[src/rtl/reg_serializer.sv]
// reg_serializer
//
// Parallel-in, serial-out transmitter. A WIDTH-bit word is taken from the
// register block through a valid/ready handshake and shifted out MSB first,
// one bit per cycle. A downstream consumer can stall the stream with hold.
//
// Ports:
//   clk          rising-edge clock
//   clr          asynchronous active-high reset
//   data_in      word to transmit, sampled only when a load is accepted
//   load_valid   producer has a word on data_in
//   load_ready   block can accept a word (high only in IDLE)
//   hold         downstream stall, freezes shifting while high
//   serial_out   current bit, always the shift register MSB
//   serial_valid serial_out carries a delivered bit this cycle
//   frame_start  high with the first (MSB) bit of a frame
//   done         one-cycle pulse after the last bit has been delivered

module reg_serializer #(
  parameter int WIDTH = 32
) (
  input  logic             clk,
  input  logic             clr,
  input  logic [WIDTH-1:0] data_in,
  input  logic             load_valid,
  output logic             load_ready,
  input  logic             hold,
  output logic             serial_out,
  output logic             serial_valid,
  output logic             frame_start,
  output logic             done
);

  localparam int CW = (WIDTH > 1) ? $clog2(WIDTH) : 1;
  localparam logic [CW-1:0] LAST_BIT = CW'(WIDTH - 1);

  typedef enum logic [1:0] {
    IDLE,
    SHIFT,
    DONE
  } state_t;

  state_t           state_q, state_d;
  logic [WIDTH-1:0] shreg_q, shreg_d;
  logic [CW-1:0]    cnt_q, cnt_d;

  // Next-state logic. The last bit is not shifted away: it stays at the MSB
  // through DONE, and cnt stops at WIDTH-1 so it can never wrap in a frame.
  always_comb begin
    state_d = state_q;
    shreg_d = shreg_q;
    cnt_d   = cnt_q;
    unique case (state_q)
      IDLE: begin
        if (load_valid) begin
          shreg_d = data_in;
          cnt_d   = '0;
          state_d = SHIFT;
        end
      end
      SHIFT: begin
        if (!hold) begin
          if (cnt_q == LAST_BIT) begin
            state_d = DONE;
          end else begin
            shreg_d = {shreg_q[WIDTH-2:0], 1'b0};
            cnt_d   = cnt_q + CW'(1);
          end
        end
      end
      DONE: begin
        state_d = IDLE;
      end
      default: begin
        state_d = IDLE;
      end
    endcase
  end

  always_ff @(posedge clk or posedge clr) begin
    if (clr) begin
      state_q <= IDLE;
      shreg_q <= '0;
      cnt_q   <= '0;
    end else begin
      state_q <= state_d;
      shreg_q <= shreg_d;
      cnt_q   <= cnt_d;
    end
  end

  // Outputs are decoded directly from state so that a stall (hold) drops
  // serial_valid in the same cycle and reset clears everything immediately.
  assign load_ready   = (state_q == IDLE);
  assign serial_valid = (state_q == SHIFT) && !hold;
  assign frame_start  = serial_valid && (cnt_q == '0);
  assign done         = (state_q == DONE);
  assign serial_out   = shreg_q[WIDTH-1];

endmodule

[config.mk]
export PLATFORM = asap7
export DESIGN_NAME = reg_serializer
export DESIGN_NICKNAME = d
export VERILOG_FILES = /design/src/rtl/reg_serializer.sv
export SDC_FILE = /design/constraint.sdc
export NUM_CORES = 1
export LEC_CHECK = 0
export ABC_CLOCK_PERIOD_IN_PS = 370
export BUFFER_PORTS_ARGS = -buffer_cell BUFx2_ASAP7_75t_R
export CAP_MARGIN = 10
export CELL_PAD_IN_SITES_DETAIL_PLACEMENT = 1
export CELL_PAD_IN_SITES_GLOBAL_PLACEMENT = 1
export CORE_MARGIN = 2.5
export CORE_UTILIZATION = 40
export CORNER = TC
export DETAILED_ROUTE_END_ITERATION = 10
export PLACE_DENSITY_LB_ADDON = 0.1
export SLEW_MARGIN = 30
export SYNTH_ARGS = -nofsm -noshare
export SYNTH_HDL_FRONTEND = slang
export SYNTH_SLANG_ARGS = --single-unit
[constraint.sdc]
# times in ps, capacitances in fF
create_clock -name clk -period 370 [get_ports clk]
set_input_delay 37 -clock clk [delete_from_list [all_inputs] [get_ports clk]]
set_output_delay 37 -clock clk [all_outputs]
set_load 0.5 [all_outputs]
[asap7_excerpts/config.mk]
# Excerpt of asap7/config.mk
# A value set with ?= is a default, which the design's own settings replace.
export DONT_USE_CELLS          = *x1p*_ASAP7* *xp*_ASAP7*
export DONT_USE_CELLS          += SDF* ICG*
export PLACE_DENSITY ?= 0.60
export MIN_ROUTING_LAYER       ?= M2
export MIN_CLK_ROUTING_LAYER   ?= M4
export MAX_ROUTING_LAYER       ?= M7
[asap7_excerpts/tech.lef]
# Excerpt of asap7/lef/asap7_tech_1x_201209.lef
LAYER M2
  TYPE ROUTING ;
  DIRECTION HORIZONTAL ;
  WIDTH 0.018 ;
  PITCH 0.045 0.036 ;
END M2
LAYER M3
  TYPE ROUTING ;
  DIRECTION VERTICAL ;
  PITCH 0.036 ;
  WIDTH 0.018 ;
END M3
LAYER M4
  TYPE ROUTING ;
  DIRECTION HORIZONTAL ;
  PITCH 0.048 ;
  WIDTH 0.024 ;
END M4
LAYER M5
  TYPE ROUTING ;
  DIRECTION VERTICAL ;
  PITCH 0.048 ;
  WIDTH 0.024 ;
END M5
LAYER M6
  TYPE ROUTING ;
  DIRECTION HORIZONTAL ;
  PITCH 0.064 ;
  WIDTH 0.032 ;
END M6
LAYER M7
  TYPE ROUTING ;
  DIRECTION VERTICAL ;
  PITCH 0.064 ;
  WIDTH 0.032 ;
  TYPE ROUTING ;
  DIRECTION VERTICAL ;
END M7
# Excerpt of asap7/lef/asap7sc7p5t_28_R_1x_220121a.lef
SITE asap7sc7p5t
  CLASS CORE ;
  SIZE 0.054 BY 0.270 ;
END asap7sc7p5t
[asap7_excerpts/setRC.tcl]
# Excerpt of asap7/setRC.tcl
# Resistance in kohm and capacitance in fF, per um of wire. Final timing uses extracted values instead.
set_layer_rc -layer M2 -resistance 4.62311E-02 -capacitance 1.84542E-01
set_layer_rc -layer M3 -resistance 3.63251E-02 -capacitance 1.53955E-01
set_layer_rc -layer M4 -resistance 2.03083E-02 -capacitance 1.89434E-01
set_layer_rc -layer M5 -resistance 1.93005E-02 -capacitance 1.71593E-01
set_layer_rc -layer M6 -resistance 1.18619E-02 -capacitance 1.76146E-01
set_layer_rc -layer M7 -resistance 1.25311E-02 -capacitance 1.47030E-01
set_wire_rc -signal -resistance 3.23151E-02 -capacitance 1.73323E-01
set_wire_rc -clock -resistance 5.13971E-02 -capacitance 1.44549E-01
[asap7_excerpts/cells.lib]
/* Excerpt of the cell library that the flow read, with its values unchanged. Cells: for some kinds
   of gate, the type with the most instances after synthesis of the first run. Some cells of the
   worst setup path after synthesis of the first run are included. Delay tables are given for some
   arcs of that path, cut to the rows and columns near its slews and loads. Where several tables fit
   an arc's edges, the slowest sets its delay; tables that set no delay on this path are left out.
   Units and nominal conditions, the same in each file, are given once. Other cells, attributes and
   tables are omitted. */
/* asap7/lib/NLDM/asap7sc7p5t_AO_RVT_TT_nldm_211120.lib.gz */
library (asap7sc7p5t_AO_RVT_TT_nldm_211120) {
  delay_model : table_lookup;
  capacitive_load_unit (1,ff);
  leakage_power_unit : "1pW";
  time_unit : "1ps";
  voltage_unit : "1V";
  input_threshold_pct_fall : 50;
  input_threshold_pct_rise : 50;
  nom_temperature : 25;
  nom_voltage : 0.7;
  output_threshold_pct_fall : 50;
  output_threshold_pct_rise : 50;
  slew_lower_threshold_pct_fall : 10;
  slew_lower_threshold_pct_rise : 10;
  slew_upper_threshold_pct_fall : 90;
  slew_upper_threshold_pct_rise : 90;
  operating_conditions (PVT_0P7V_25C) {
    process : 1;
    temperature : 25;
    voltage : 0.7;
  }
  lu_table_template (delay_template_7x7_x1) {
    variable_1 : input_net_transition;
    variable_2 : total_output_net_capacitance;
  }
  cell (AOI21x1_ASAP7_75t_R) {
    area : 0.11664;
    leakage_power () {
      value : 126.959;
    }
    pin (Y) {
      direction : output;
      function : "(!A1 * !B) + (!A2 * !B)";
      timing () {
        related_pin : "B";
        timing_sense : negative_unate;
        timing_type : combinational;
        when : "(A1 * !A2)";
        cell_rise (delay_template_7x7_x1) {
          index_1 ("10, 20");
          index_2 ("0.36, 0.72, 1.44");
          values ( \
            "10.3047, 11.7541, 14.7002", \
            "13.0771, 14.8806, 17.9231" \
          );
        }
      }
    }
    pin (A1) {
      direction : input;
      capacitance : 1.11252;
    }
    pin (A2) {
      direction : input;
      capacitance : 0.963289;
    }
    pin (B) {
      direction : input;
      capacitance : 1.13437;
    }
  }
}
/* asap7/lib/NLDM/asap7sc7p5t_INVBUF_RVT_TT_nldm_220122.lib.gz */
library (asap7sc7p5t_INVBUF_RVT_TT_nldm_211120) {
  lu_table_template (delay_template_7x7_x1) {
    variable_1 : input_net_transition;
    variable_2 : total_output_net_capacitance;
  }
  cell (BUFx2_ASAP7_75t_R) {
    area : 0.0729;
    pin (Y) {
      direction : output;
      function : "A";
      timing () {
        related_pin : "A";
        timing_sense : positive_unate;
        timing_type : combinational;
        cell_fall (delay_template_7x7_x1) {
          index_1 ("10, 20");
          index_2 ("2.88, 5.76");
          values ( \
            "23.2247, 28.4881", \
            "26.8191, 32.0155" \
          );
        }
      }
    }
    pin (A) {
      direction : input;
      capacitance : 0.534279;
    }
  }
  cell (BUFx3_ASAP7_75t_R) {
    area : 0.08748;
    pin (Y) {
      direction : output;
      function : "A";
      timing () {
        related_pin : "A";
        timing_sense : positive_unate;
        timing_type : combinational;
        cell_fall (delay_template_7x7_x1) {
          index_1 ("10, 20");
          index_2 ("5.76, 11.52");
          values ( \
            "24.3236, 30.9962", \
            "27.9728, 34.4761" \
          );
        }
      }
    }
    pin (A) {
      direction : input;
      capacitance : 0.62959;
    }
  }
}
/* asap7/lib/NLDM/asap7sc7p5t_OA_RVT_TT_nldm_211120.lib.gz */
library (asap7sc7p5t_OA_RVT_TT_nldm_211120) {
  cell (OAI21x1_ASAP7_75t_R) {
    area : 0.11664;
    leakage_power () {
      value : 140.085;
    }
    pin (Y) {
      direction : output;
      function : "(!A1 * !A2) + (!B)";
    }
    pin (A1) {
      direction : input;
      capacitance : 1.1124;
    }
    pin (A2) {
      direction : input;
      capacitance : 0.952497;
    }
    pin (B) {
      direction : input;
      capacitance : 1.25069;
    }
  }
}
/* asap7/lib/NLDM/asap7sc7p5t_SEQ_RVT_TT_nldm_220123.lib */
library (asap7sc7p5t_SEQ_RVT_TT_nldm_220123) {
  lu_table_template (delay_template_7x7) {
    variable_1 : input_net_transition;
    variable_2 : total_output_net_capacitance;
  }
  cell (DFFASRHQNx1_ASAP7_75t_R) {
    area : 0.37908;
    leakage_power () {
      value : 288.555;
    }
    pin (QN) {
      direction : output;
      function : "IQN";
      timing () {
        related_pin : "CLK";
        timing_sense : non_unate;
        timing_type : rising_edge;
        cell_fall (delay_template_7x7) {
          index_1 ("5, 10, 20");
          index_2 ("1.44, 2.88, 5.76");
          values ( \
            "58.133, 67.2161, 80.6453", \
            "59.8579, 68.9454, 82.3745", \
            "63.2169, 72.3062, 85.7377" \
          );
        }
      }
    }
    pin (CLK) {
      direction : input;
      capacitance : 0.462899;
    }
    pin (D) {
      direction : input;
      capacitance : 0.561679;
    }
    pin (RESETN) {
      direction : input;
      capacitance : 0.73979;
    }
    pin (SETN) {
      direction : input;
      capacitance : 1.07945;
    }
    ff (IQN,IQNN) {
      clear : "!SETN";
      clocked_on : "CLK";
      next_state : "!D";
      preset : "!RESETN";
    }
  }
}
/* asap7/lib/NLDM/asap7sc7p5t_SIMPLE_RVT_TT_nldm_211120.lib.gz */
library (asap7sc7p5t_SIMPLE_RVT_TT_nldm_211120) {
  lu_table_template (delay_template_7x7_x1) {
    variable_1 : input_net_transition;
    variable_2 : total_output_net_capacitance;
  }
  cell (AND5x1_ASAP7_75t_R) {
    area : 0.11664;
    leakage_power () {
      value : 82.2591;
    }
    pin (Y) {
      direction : output;
      function : "(A * B * C * D * E)";
      timing () {
        related_pin : "C";
        timing_sense : positive_unate;
        timing_type : combinational;
        cell_fall (delay_template_7x7_x1) {
          index_1 ("20, 40");
          index_2 ("5.76, 11.52");
          values ( \
            "42.9725, 61.7682", \
            "49.6926, 68.4965" \
          );
        }
      }
    }
    pin (A) {
      direction : input;
      capacitance : 0.515454;
    }
    pin (B) {
      direction : input;
      capacitance : 0.467662;
    }
    pin (C) {
      direction : input;
      capacitance : 0.466734;
    }
    pin (D) {
      direction : input;
      capacitance : 0.468173;
    }
    pin (E) {
      direction : input;
      capacitance : 0.505024;
    }
  }
  cell (OR3x1_ASAP7_75t_R) {
    area : 0.08748;
    leakage_power () {
      value : 98.7865;
    }
    pin (Y) {
      direction : output;
      function : "(A) + (B) + (C)";
      timing () {
        related_pin : "A";
        timing_sense : positive_unate;
        timing_type : combinational;
        cell_fall (delay_template_7x7_x1) {
          index_1 ("20, 40, 80");
          index_2 ("1.44, 2.88");
          values ( \
            "33.2429, 39.1567", \
            "38.7962, 44.7739", \
            "47.0516, 53.1983" \
          );
        }
      }
    }
    pin (A) {
      direction : input;
      capacitance : 0.591509;
    }
    pin (B) {
      direction : input;
      capacitance : 0.553062;
    }
    pin (C) {
      direction : input;
      capacitance : 0.553348;
    }
  }
}
; Word-level counts from Yosys, hierarchy flattened
; Cells that the tools add are included.
; W data, S select, Z words.
[word_totals]
out_inout_bits = 5
n_memories = 0
ram_bits = 0
inputBits = 36
regBits = 39
latchBits = 0
mem_bits_ro = 0
[classes]
add_sub_neg = 1
div = 0
order_cmp = 0
n_shift = 0
bitwise_logic = 0
mux = 12
n_mul = 0
n_eq_ne = 7
n_reduce_logical = 8
[op_table]
columns = op, n
row1 = $mux W32, 3
row2 = $pmux W32 S2, 1
row3 = $mux W5, 3
row4 = $pmux W5 S2, 1
row5 = $ne A2 B2 Y1 const B, 4
row6 = $mux W2, 3
row7 = $add A5 B1 Y5 const B, 1
row8 = $eq A5 B5 Y1 const B, 1
row9 = $logic_not A5 Y1, 1
row10 = $pmux W2 S2, 1
row11 = $reduce_and A4 Y1, 1
row12 = $reduce_and A3 Y1, 1
row13 = $eq A2 B1 Y1 const B, 1
row14 = $eq A2 B2 Y1 const B, 1
row15 = $logic_and A1 B1 Y1, 2
row16 = $logic_not A2 Y1, 1
row17 = $reduce_bool A2 Y1, 1
row18 = $logic_not A1 Y1, 1

; Longest topological paths before layout
; Gate-level depths: netlist of the first run.
[logic_depth]
ltp_word = 4
ltp_mapped = 6
depth_no_buf = 4

; Worst setup path before layout of the first run
; Ideal clock, no wire load.
[synth_timing]
path_kind = reg-to-reg
startpoint = register cnt_q[0]
endpoint = register shreg_q[31]
setup_time_ps = 23.5
synth_period_minus_slack_ps = 264.8
arrival_time_ps = 241.2
required_time_ps = 346.5
slack_ps = 105.2
stages_incl_launch_ff = 7
cell_sequence = DFFASRHQNx1 -> OR3x1 -> OR4x1 -> BUFx3 -> BUFx2 -> AND5x1 -> AOI21x1
[synth_via]
elab_chain_len = 3
[synth_lines]
columns = element, line_no
row1 = start: declaration, 45  ; logic [CW-1:0] cnt_q, cnt_d;
row2 = start signal: assignment, 88  ; cnt_q <= cnt_d;
row3 = $eq A5 B5 Y1, 63  ; if (cnt_q == LAST_BIT) begin
row4 = $ne A2 B2 Y1 (no line), --
row5 = $reduce_and A4 Y1 (no line), --
row6 = end signal: assignment, 87  ; shreg_q <= shreg_d;
row7 = end: declaration, 44  ; logic [WIDTH-1:0] shreg_q, shreg_d;
; Every way passes these cells.
; A chain may end at the register's enable or synchronous reset.

; Final worst setup path of the first run
[layout_timing]
startpoint = register state_q[0]
endpoint = output port load_ready
[layout_via]
elab_chain_len = 1
[layout_lines]
columns = element, line_no
row1 = start: declaration, 43  ; state_t state_q, state_d;
row2 = start signal: assignment, 86  ; state_q <= state_d;
row3 = $logic_not A2 Y1, 94  ; assign load_ready = (state_q == IDLE);
row4 = end: declaration, 26  ; output logic load_ready,
; Every way passes these cells.

; The excerpt's cells in the synthesized netlist of the first run
[synth_cell_usage]
columns = cell_type, n, total_area_um2
row1 = DFFASRHQNx1, 39, 14.784
row2 = AND5x1, 35, 4.082
row3 = OR3x1, 32, 2.799
row4 = AOI21x1, 31, 3.616
row5 = OAI21x1, 31, 3.616
row6 = BUFx2, 23, 1.677
row7 = BUFx3, 2, 0.175
row8 = types not in the excerpt (18), 44, 4.082
row9 = total, 237, 34.832

; Slew, load and delay along the worst setup path after synthesis of the first run
; Ideal clock, no wire load.
[synth_path_start]
path_kind = reg-to-reg
launch_clock_arrival_ps = 0.0
[synth_path_arcs]
columns = cell_type, pins, edge_in_out, input_transition_ps, fanout, load_fF, cell_delay_ps, t_out_ps
row1 = DFFASRHQNx1, CLK to QN, rise to fall, 0.0, 6, 3.24, 67.1, 67.1
row2 = OR3x1, A to Y, fall to fall, 40.4, 3, 1.67, 39.8, 107.0
row3 = OR4x1, D to Y, fall to fall, 18.9, 1, 0.63, 38.8, 145.8
row4 = BUFx3, A to Y, fall to fall, 13.7, 9, 6.23, 26.2, 172.0
row5 = BUFx2, A to Y, fall to fall, 18.5, 10, 4.68, 29.5, 201.5
row6 = AND5x1, C to Y, fall to fall, 20.2, 1, 1.13, 28.0, 229.5
row7 = AOI21x1, B to Y, fall to rise, 12.0, 1, 0.56, 11.7, 241.2
[synth_capture]
arrival_time_ps = 241.2
required_time_ps = 346.5
slack_ps = 105.2

==> run metrics, run 1 <==
run status=complete, no violations; Antenna diodes=0; first-pass GRT wire length=1334 µm; # port buffers=40; endpoints failing setup=0; Filler cells=585; final hold viol count=0; Initial DRC Count=108; GPL Wtd Cong=0.5134; Mapped Cells=237; DIE HEIGHT=14.33 µm; Setup TNS=0 ps; leading area contributor after synthesis=DFFASRHQNx1; Clock Latency Late Sink=53 ps; Crit path depth=3; Slew Limit Fails=0; CTS Buffer Depth=2; Total GRT Usage=4.799%; CTS sink count=39; post-synth top area share=42.44%; Yosys Warn Count=1; crit path buf inv count=2; Slew @ Worst Pin=203.6 ps; post-DP HPWL=541.2 µm; Crit path max-delay family=buffers and inverters; Hold Path Cell Cnt=3; root buffer cell=BUFx2; Setup CP Type=flip-flop to output pin; max cap viols=0; post-synth cell types=25; Top FF cell, synth=DFFASRHQNx1; Seq/Total Area, Yosys=42.44%; drt pass-1 iters=2; Cells after DPL=360; Fmax=2964 MHz; element type at the critical path start=flip-flop; PwrDens=18,550 nW/µm²; crit-path max cell delay=86 ps; Slew headroom=36.38%; unrepaired setup endpoints after global routing=no; M2 WL=309 µm; Peak VDD IR=0.005240 V; Async SR Flop Fraction=100.0%; M3 Routed Length=405 µm; die area=205.4 µm²; overall via count from detail_route=2,682; largest net degree at the start of global routing=65; syn_area_per_cell=0.1470 µm²; DIE WIDTH=14.33 µm; Pleak=0.02684 µW; Residual DRC=0; Final Cycle Share=91.19%; clk_skew=4.927 ps; Core Util, Final=48.56%; Non-Filler Instances=366; crit-path cells=BUFx3, AND2x2, BUFx2; Crit path required time=333 ps; Resize count post-CTS=0; Post-CTS Setup Bufs=0; mapped cell area=34.83 µm²; Avg WL per Cell=2.202 µm; Seq cells post-synth=39; NumNets Final=337; WP data arrival=300 ps; CP max FO=64; setup ws final=32.61 ps; vias per cell=7.328; Synth-to-Final Area Change=15.36%; Routed WL=806 µm; GR Overflow Total=0; fin crit period=337.4 ps; Hold Crit Class=input pin to flip-flop; WL M4=57 µm; number of global-route vias before repair=2,579; reg2reg path depth=5; Initial Util=42.09%; critical path's slowest cell=BUFx3; # hold bufs at CTS=0; CTS buffer count=5; share of cells above drive strength 1=21.33%; core area=82.76 µm²; DP Worst Slack=73.94 ps; largest cells by area after synthesis=DFFASRHQNx1 42%, AND5x1 12%, AOI21x1 10%; Critical Path End Type=output pin; CTS tree=built; Antenna Nets Post-Route=0; htree depth=2; clk slew on worst S/H paths=33 ps; Ports=41; row count=33
cells by family (layout without fill, tap and decap cells):
kind of cell	count (synthesis)	in the layout	share of synthesized area (%)
AO/OA/AOI/OAI	73	73	24.36
AND/OR/NAND/NOR	84	84	24.74
other	1	39	0.1256
flip-flops	39	39	42.44
buffers and inverters	40	65	8.330
sequential cells by signal, summed over array words and instances, names as in the netlist:
name / cells
state_q: 2
shreg_q: 32
cnt_q: 5
worst paths after layout:
kind | start | to | slack (ps)
setup / recovery | state_q[0]$_DFFE_PP0P_ | load_ready | 33
hold / removal | load_valid | cnt_q[4]$_DFFE_PP0P_ | 6
setup reg to reg | cnt_q[0]$_DFFE_PP0P_ | shreg_q[24]$_DFFE_PP0P_ | 67
hold reg to reg | shreg_q[2]$_DFFE_PP0P_ | shreg_q[2]$_DFFE_PP0P_ | 55
max in group asynchronous | clr | shreg_q[27]$_DFFE_PP0P_ | 312
min in group asynchronous | clr | shreg_q[19]$_DFFE_PP0P_ | 13
power by group:
part / switching, µW / internal, µW
Clock: 38.5 / 16.6
Combinational: 219 / 209
Sequential: 48.2 / 214
placed cells by master, fill, tap and decap left out:
cell and count:
BUFx2 46, DFFASRHQNx1 39, TIEHIx1 39, AND5x1 35
OR3x1 32, OAI21x1 31, AOI21x1 31, INVx1 10
BUFx3 6, NAND2x1 4, AND2x2 4, AND3x1 3
AO21x1 3, OA21x2 2, AO221x1 2, NOR2x1 2
AO32x1 2, AND4x1 2, BUFx6f 2, OR4x1 1
NAND3x2 1, INVx2 1, AO33x2 1, OA211x2 1
stage by stage:
stage	cell area (µm²)	power, µW	hold WS (ps)
6_report	40.18	745.3	5.952
3_5_place_dp	39.75	696.4	57.38
5_1_grt	40.18	778.6	1.549
3_3_place_gp	39.75	691.6	57.22
2_1_floorplan	36.49	656.5	47.69
4_1_cts	40.18	748.8	3.515
worst min-delay path, cell delays in order:
cell     delay, ps
BUFx2           15
NAND2x1          8
AO32x1          18
synthesized netlist by cell type (all sizes together) (3+ instances only):
library cell and number:
DFFASRHQN 39, OR3 32, AND2 4, AND3 3
INV 11, AOI21 31, NAND2 4, AO21 3
AND5 35, OAI21 31, BUF 29
final cells by class:
| cell class | instances | area, µm² | area share, % |
|---|---|---|---|
| tap | 66 | 1.925 | 4.790 |
| sequential | 39 | 14.78 | 36.79 |
| clock buffer | 6 | 0.4374 | 1.089 |
| multi-input combinational | 157 | 17.10 | 42.56 |
| timing repair buffer | 48 | 3.732 | 9.289 |
| tie | 39 | 1.706 | 4.245 |
| inverter | 11 | 0.4957 | 1.234 |
layer usage:
metal  part of all wire [%]  global-route usage, %
M2                       38                  10.73
M3                       50                  9.368
M4                      7.1                  1.755
M5                      4.1                  1.479
M6                        0                      0
M7                        0                      0
Note: power is estimated with default switching activity, not from simulation.
==> run 2: changes to the inputs <==
CORE_UTILIZATION = 45   (was 40)
SETUP_SLACK_MARGIN = 40.0   (was not set)
==> run 2 against run 1 <==
  * Register-to-register slack about the same
  * Non-clock buffer count increased by 3
  * Highest routed layer unchanged
  * Die area decreased by 7.3%
  * Clock skew increased by 0.93 ps
  * Sequential share of layout area decreased by 0.62 points
  * Sequential cell count unchanged
  * Setup slack improved by 25 ps
  * Power increased by 4.3%
  * Critical endpoint is now done
  * Via count decreased by 1.6%
  * Final cell count increased by 0.27%
  * First-iteration DRC count decreased by 14%
  * Sequential power about the same
==> run metrics, run 2 (synthesized netlist as in run 1, its figures left out) <==
max cap viols=0 (unchanged); largest net degree at the start of global routing=65 (unchanged); # port buffers=40 (unchanged); fin crit period=312.8 ps (-24.56 ps); Critical Path End Type=output pin; CTS tree=built; htree depth=2 (unchanged); clk slew on worst S/H paths=36 ps (+3 ps); drt pass-1 iters=4 (+2); NumNets Final=340 (+0.89%); crit-path cells=BUFx4, AND2x2, BUFx2; Synth-to-Final Area Change=17.33%; share of cells above drive strength 1=22.62% (+1.3 points); CTS buffer count=5 (unchanged); Crit path max-delay family=buffers and inverters; endpoints failing setup=0 (unchanged); row count=31 (-6.1%); Total GRT Usage=5.056% (+0.26 points); first-pass GRT wire length=1296 µm (-2.8%); WL M4=71 µm (+25%); CP max FO=64 (unchanged); crit path from=state_q[0]$_DFFE_PP0P_; WHS=3.154 ps (-2.799 ps); vias per cell=7.193 (-1.8%); Antenna Nets Post-Route=0 (unchanged); Residual DRC=0 (unchanged); Initial Util=47.57% (+5.5 points); crit path buf inv count=2 (unchanged); Pleak=0.02828 µW (+5.4%); clk_skew=5.859 ps (+0.9315 ps); Antenna diodes=0 (unchanged); GPL Wtd Cong=0.5174 (+0.78%); Slew @ Worst Pin=146.0 ps (-57.53 ps); final hold viol count=0 (unchanged); core area=73.22 µm² (-12%); Cells after DPL=355 (-1.4%); Slew Limit Fails=0 (unchanged); unrepaired setup endpoints after global routing=no; critical path's slowest cell=BUFx4; Initial DRC Count=93 (-14%); CTS Buffer Depth=2 (unchanged); DIE WIDTH=13.80 µm (-3.7%); CTS sink count=39 (unchanged); Setup CP Type=flip-flop to output pin; Hold Crit Class=input pin to flip-flop; Final Cycle Share=84.55% (-6.6 points); Clock Latency Late Sink=55 ps (+2 ps); M2 WL=295 µm (-4.5%); post-DP HPWL=525.6 µm (-2.9%); die area=190.4 µm² (-7.3%); WP data arrival=276 ps (-25 ps); Non-Filler Instances=367 (+0.27%); Fmax=3197 MHz (+7.8%); Ports=41 (unchanged); setup ws final=57.16 ps (+24.56 ps); number of flip-flops in the largest register=32 (unchanged); most frequent cells in the layout=46 x BUFx2, 39 x DFFASRHQNx1, 39 x TIEHIx1, 35 x AND5x1, 32 x OR3x1; Avg WL per Cell=2.158 µm (-2.0%); GR Overflow Total=0 (unchanged); number of global-route vias before repair=2,582 (+0.12%); overall via count from detail_route=2,640 (-1.6%); root buffer cell=BUFx2; Setup TNS=0 ps (unchanged); Reg with most FFs=shreg_q; Peak VDD IR=0.003901 V (-26%); Crit path required time=333 ps (about the same); M3 Routed Length=394 µm (-2.7%); worst r2r src=cnt_q[0]$_DFFE_PP0P_; hold_sp=load_valid; Routed WL=792 µm (-1.7%); DIE HEIGHT=13.80 µm (-3.7%); PwrDens=19,030 nW/µm² (+2.6%); crit-path max cell delay=77 ps (-8 ps); element type at the critical path start=flip-flop; run status=complete, no violations; DP Worst Slack=74.64 ps (+0.6948 ps); most common cell after layout, fill and taps aside=BUFx2; Largest regs=shreg_q: 32 flops, cnt_q: 5 flops, state_q: 2 flops; Slew headroom=54.36% (+18 points)
## run 2: final timing paths
path,end,slack (ps),depth (start not counted)
min in group asynchronous,shreg_q[19]$_DFFE_PP0P_,11,3
hold reg to reg,shreg_q[8]$_DFFE_PP0P_,55,1
setup reg to reg,shreg_q[4]$_DFFE_PP0P_,67,5
setup / recovery,done,57,3
max in group asynchronous,shreg_q[5]$_DFFE_PP0P_,316,3
hold / removal,cnt_q[4]$_DFFE_PP0P_,3,3
## run 2: metrics by stage
stage | total power, µW | utilization (%) | instance area [µm²]
floorplan | 656.5 | - | 36.49
CTS | 777.7 | 55.34 | 40.52
global placement | 685.2 | 54.00 | 39.54
finish | 777.6 | 55.81 | 40.87
global route | 810.1 | 55.81 | 40.87
detailed placement | 691.0 | 54.00 | 39.54
## run 2: where the power goes
part           switching, µW  internal, µW  leakage [µW]  total (µW)
combinational            219           206        0.0196         425
sequential              47.3           214       0.00737         261
clock                   43.1          47.6       0.00126        90.8
## run 2: area by class of cell
cell class	count	area, µm²
tie	39	1.706
inverter	11	0.4957
multi-input combinational	157	17.10
timing repair buffer	51	3.995
clock buffer	8	0.9769
tap	62	1.808
sequential	39	14.78
fill	531	32.35
## run 2: tightest hold or removal path, cell delays in order
cell,delay [ps]
BUFx2,15
NAND2x1,8
AO32x1,18
## run 2: repair_timing
item / CTS / global route
gates resized for setup: 0 / 1
endpoints found under the hold margin: 0 / 1
setup buffers: 0 / 3
hold buffers: 0 / 1
setup endpoints to repair: 0 / 2
## run 2: metal layers
layer,GRT usage [%],share of wire (%),vias up
M1,-,-,995
M6,0,0,0
M5,1.735,3.9,0
M4,2.073,9.0,28
M7,0,0,-
M2,11.12,37,1477
M3,9.720,50,140
==> run 3: changes to the inputs <==
ABC_CLOCK_PERIOD_IN_PS = 285   (was 370)
CORE_UTILIZATION = 42   (was 45)
clock period = 285 ps   (was 370 ps; I/O delays follow)
==> run 3 against run 2 <==
  * Sequential cell count unchanged
  * Clock skew grew 2.5 ps
  * Combinational power is 95% higher
  * Clock power is 31% higher
  * Count of clock-buffer cells in the layout unchanged
  * Critical endpoint is now frame_start
==> run metrics, run 3 (synthesized netlist as in run 1, its figures left out) <==
run status=complete, no violations; post-DP HPWL=573.7 µm (+9.2%); reg2reg path depth=5 (unchanged); r2r setup slk=9 ps (-58 ps); Combinational Power Share=64.4% (+9.7 points); Reg with most FFs=shreg_q; number of flip-flops in the largest register=32 (unchanged); CP dominant cell by count=BUFx3; Slew headroom=60.28% (+5.9 points); worst reg2reg endpoint=cnt_q[3]$_DFFE_PP0P_; Slew @ Worst Pin=127.1 ps (-18.94 ps); CTS sink count=39 (unchanged); internal cell power=783.9 µW (+68%); max cap viols=0 (unchanged); root buffer cell=BUFx2; Hold Crit Class=input pin to async pin; vias per cell=7.294 (+1.4%); Filler cells=552 (+4.0%); unrepaired setup endpoints after global routing=yes; PwrDens=24,830 nW/µm² (+30%); crit-path max cell delay=80 ps (+2 ps); Fmax=3622 MHz; element type at the critical path start=flip-flop; htree depth=2 (unchanged); Routed WL=1032 µm (+30%); Peak VDD IR=0.005493 V (+41%); WL M4=87 µm (+23%); most common cell after layout, fill and taps aside=BUFx2; CTS tree=built; sequential share of power=26.4% (-7.2 points); Total GRT Usage=5.279% (+0.22 points); final hold viol count=0 (unchanged); Pwr Total=1284 µW (+65%); # port buffers=40 (unchanged); Initial Util=44.70% (-2.9 points); number of global-route vias before repair=2,676 (+3.6%); first-pass GRT wire length=1377 µm (+6.3%); worst r2r src=cnt_q[0]$_DFFE_PP0P_; NetSw=500.0 µW (+61%); Antenna diodes=0 (unchanged); Clk network pwr share=9.2% (-2.5 points); Antenna Nets Post-Route=0 (unchanged); Setup CP Type=flip-flop to output pin; Crit path required time=257 ps (-77 ps); Avg WL per Cell=2.487 µm (+15%); NumNets Final=386 (+14%); Critical Path End Type=output pin; CTS Buffer Depth=2 (unchanged); Slew Limit Fails=0 (unchanged); core area=77.92 µm² (+6.4%); die area=199.0 µm² (+4.5%); Ports=41 (unchanged); Largest regs=shreg_q: 32 flops, cnt_q: 5 flops, state_q: 2 flops; Synth-to-Final Area Change=48.47%; CP max FO=3 (-95%); Non-Filler Instances=415 (+13%); switching portion of total power=38.95% (-0.89 points); Cells after DPL=368 (+3.7%); crit-path cells=BUFx3, BUFx6f, NAND2x2, NOR2x2, AND3x1, BUFx3; Pleak=0.04260 µW (+51%); GPL Wtd Cong=0.5229 (+1.1%); most frequent cells in the layout=45 x BUFx2, 39 x DFFASRHQNx1, 39 x TIEHIx1, 32 x OR3x1; DIE WIDTH=14.11 µm (+2.2%); Clock Latency Late Sink=57 ps (+2 ps); clk slew on worst S/H paths=37 ps (about the same); M3 Routed Length=520 µm (+32%); share of cells above drive strength 1=41.03% (+18 points); GR Overflow Total=0 (unchanged); Initial DRC Count=69 (-26%); WP data arrival=248 ps (-28 ps); Final Cycle Share=96.88%; drt pass-1 iters=3 (-1); WHS=7.239 ps (+4.086 ps); overall via count from detail_route=3,027 (+15%); row count=32 (+3.2%); Residual DRC=0 (unchanged); DIE HEIGHT=14.11 µm (+2.2%); endpoints failing setup=0 (unchanged); critical path's slowest cell=DFFASRHQNx1; M2 WL=376 µm (+27%); top sig layer=M5; fin crit period=276.1 ps; largest net degree at the start of global routing=64 (-1.5%); CTS buffer count=5 (unchanged); clk_skew=8.320 ps (+2.461 ps)
run 3: cell types whose count changed in the layout (fill, tap and decap cells not counted), moves of 2 or more:
cell and change:
AND2x4 +2, AND2x2 -2, BUFx3 +18, AND5x2 +23, NAND2x2 +3, BUFx6f +21
AND5x1 -23, NAND2x1 -3, BUFx12f +4, BUFx4f +3
run 3: worst max-delay path by stage:
| stage | startpoint | to | cells after the start |
|---|---|---|---|
| 6_report | state_q[1]$_DFFE_PP0P_ | frame_start | 6 |
| 3_3_place_gp | cnt_q[2]$_DFFE_PP0P_ | cnt_q[3]$_DFFE_PP0P_ | 4 |
| 2_1_floorplan | cnt_q[0]$_DFFE_PP0P_ | cnt_q[3]$_DFFE_PP0P_ | 5 |
| 3_5_place_dp | cnt_q[2]$_DFFE_PP0P_ | cnt_q[3]$_DFFE_PP0P_ | 4 |
| 4_1_cts | state_q[0]$_DFFE_PP0P_ | done | 3 |
| 5_1_grt | state_q[1]$_DFFE_PP0P_ | frame_start | 6 |
run 3: stage by stage:
step | cell area (µm²) | utilization, % | TNS (ps) | setup WS (ps)
final | 51.72 | 66.37 | 0 | 8.901
after detailed placement | 41.38 | 53.11 | 0 | 4.877
after global routing | 51.72 | 66.37 | -1.090 | -1.090
after CTS | 45.69 | 58.65 | 0 | 12.38
after floorplan | 37.30 | - | 0 | 30.50
after global placement | 41.38 | 53.11 | 0 | 11.62
run 3: power by group through the flow:
stage | Sequential [µW] | Combinational (µW) | Clock [µW]
2_1_floorplan | 336 | 533 | 0
3_3_place_gp | 341 | 592 | 0
3_5_place_dp | 344 | 597 | 0
4_1_cts | 336 | 673 | 118
5_1_grt | 343 | 859 | 124
6_report | 338 | 827 | 119
run 3: final cells by class:
cell class | instances | area, µm² | share of cell area, %
Tap cell | 64 | 1.866 | 3.609
Timing Repair Buffer | 96 | 10.09 | 19.51
Tie cell | 39 | 1.706 | 3.299
Clock buffer | 8 | 0.9769 | 1.889
Inverter | 11 | 0.5103 | 0.9867
Multi-Input combinational cell | 158 | 21.78 | 42.12
Sequential cell | 39 | 14.78 | 28.59
run 3: timing repair:
action / in CTS / in global routing
hold buffers: 2 / 0
pin swaps: 7 / 17
setup endpoints to repair: 40 / 40
gates cloned: 4 / 4
setup buffers: 14 / 15
gates resized for setup: 27 / 46
hold endpoints to repair: 2 / 0
run 3: critical path: cells and delay by family, from the launching register on:
family | cells | cell delay, ps
DFF | 1 | 80
buffers and inverters | 3 | 67
and+or+nand+nor | 3 | 46
run 3: metal layers:
metal	vias to the layer above	global-route usage [%]
M4	39	1.865
M2	1716	11.33
M5	0	1.838
M6	0	0
M3	184	10.58
M7	-	0
M1	1088	-
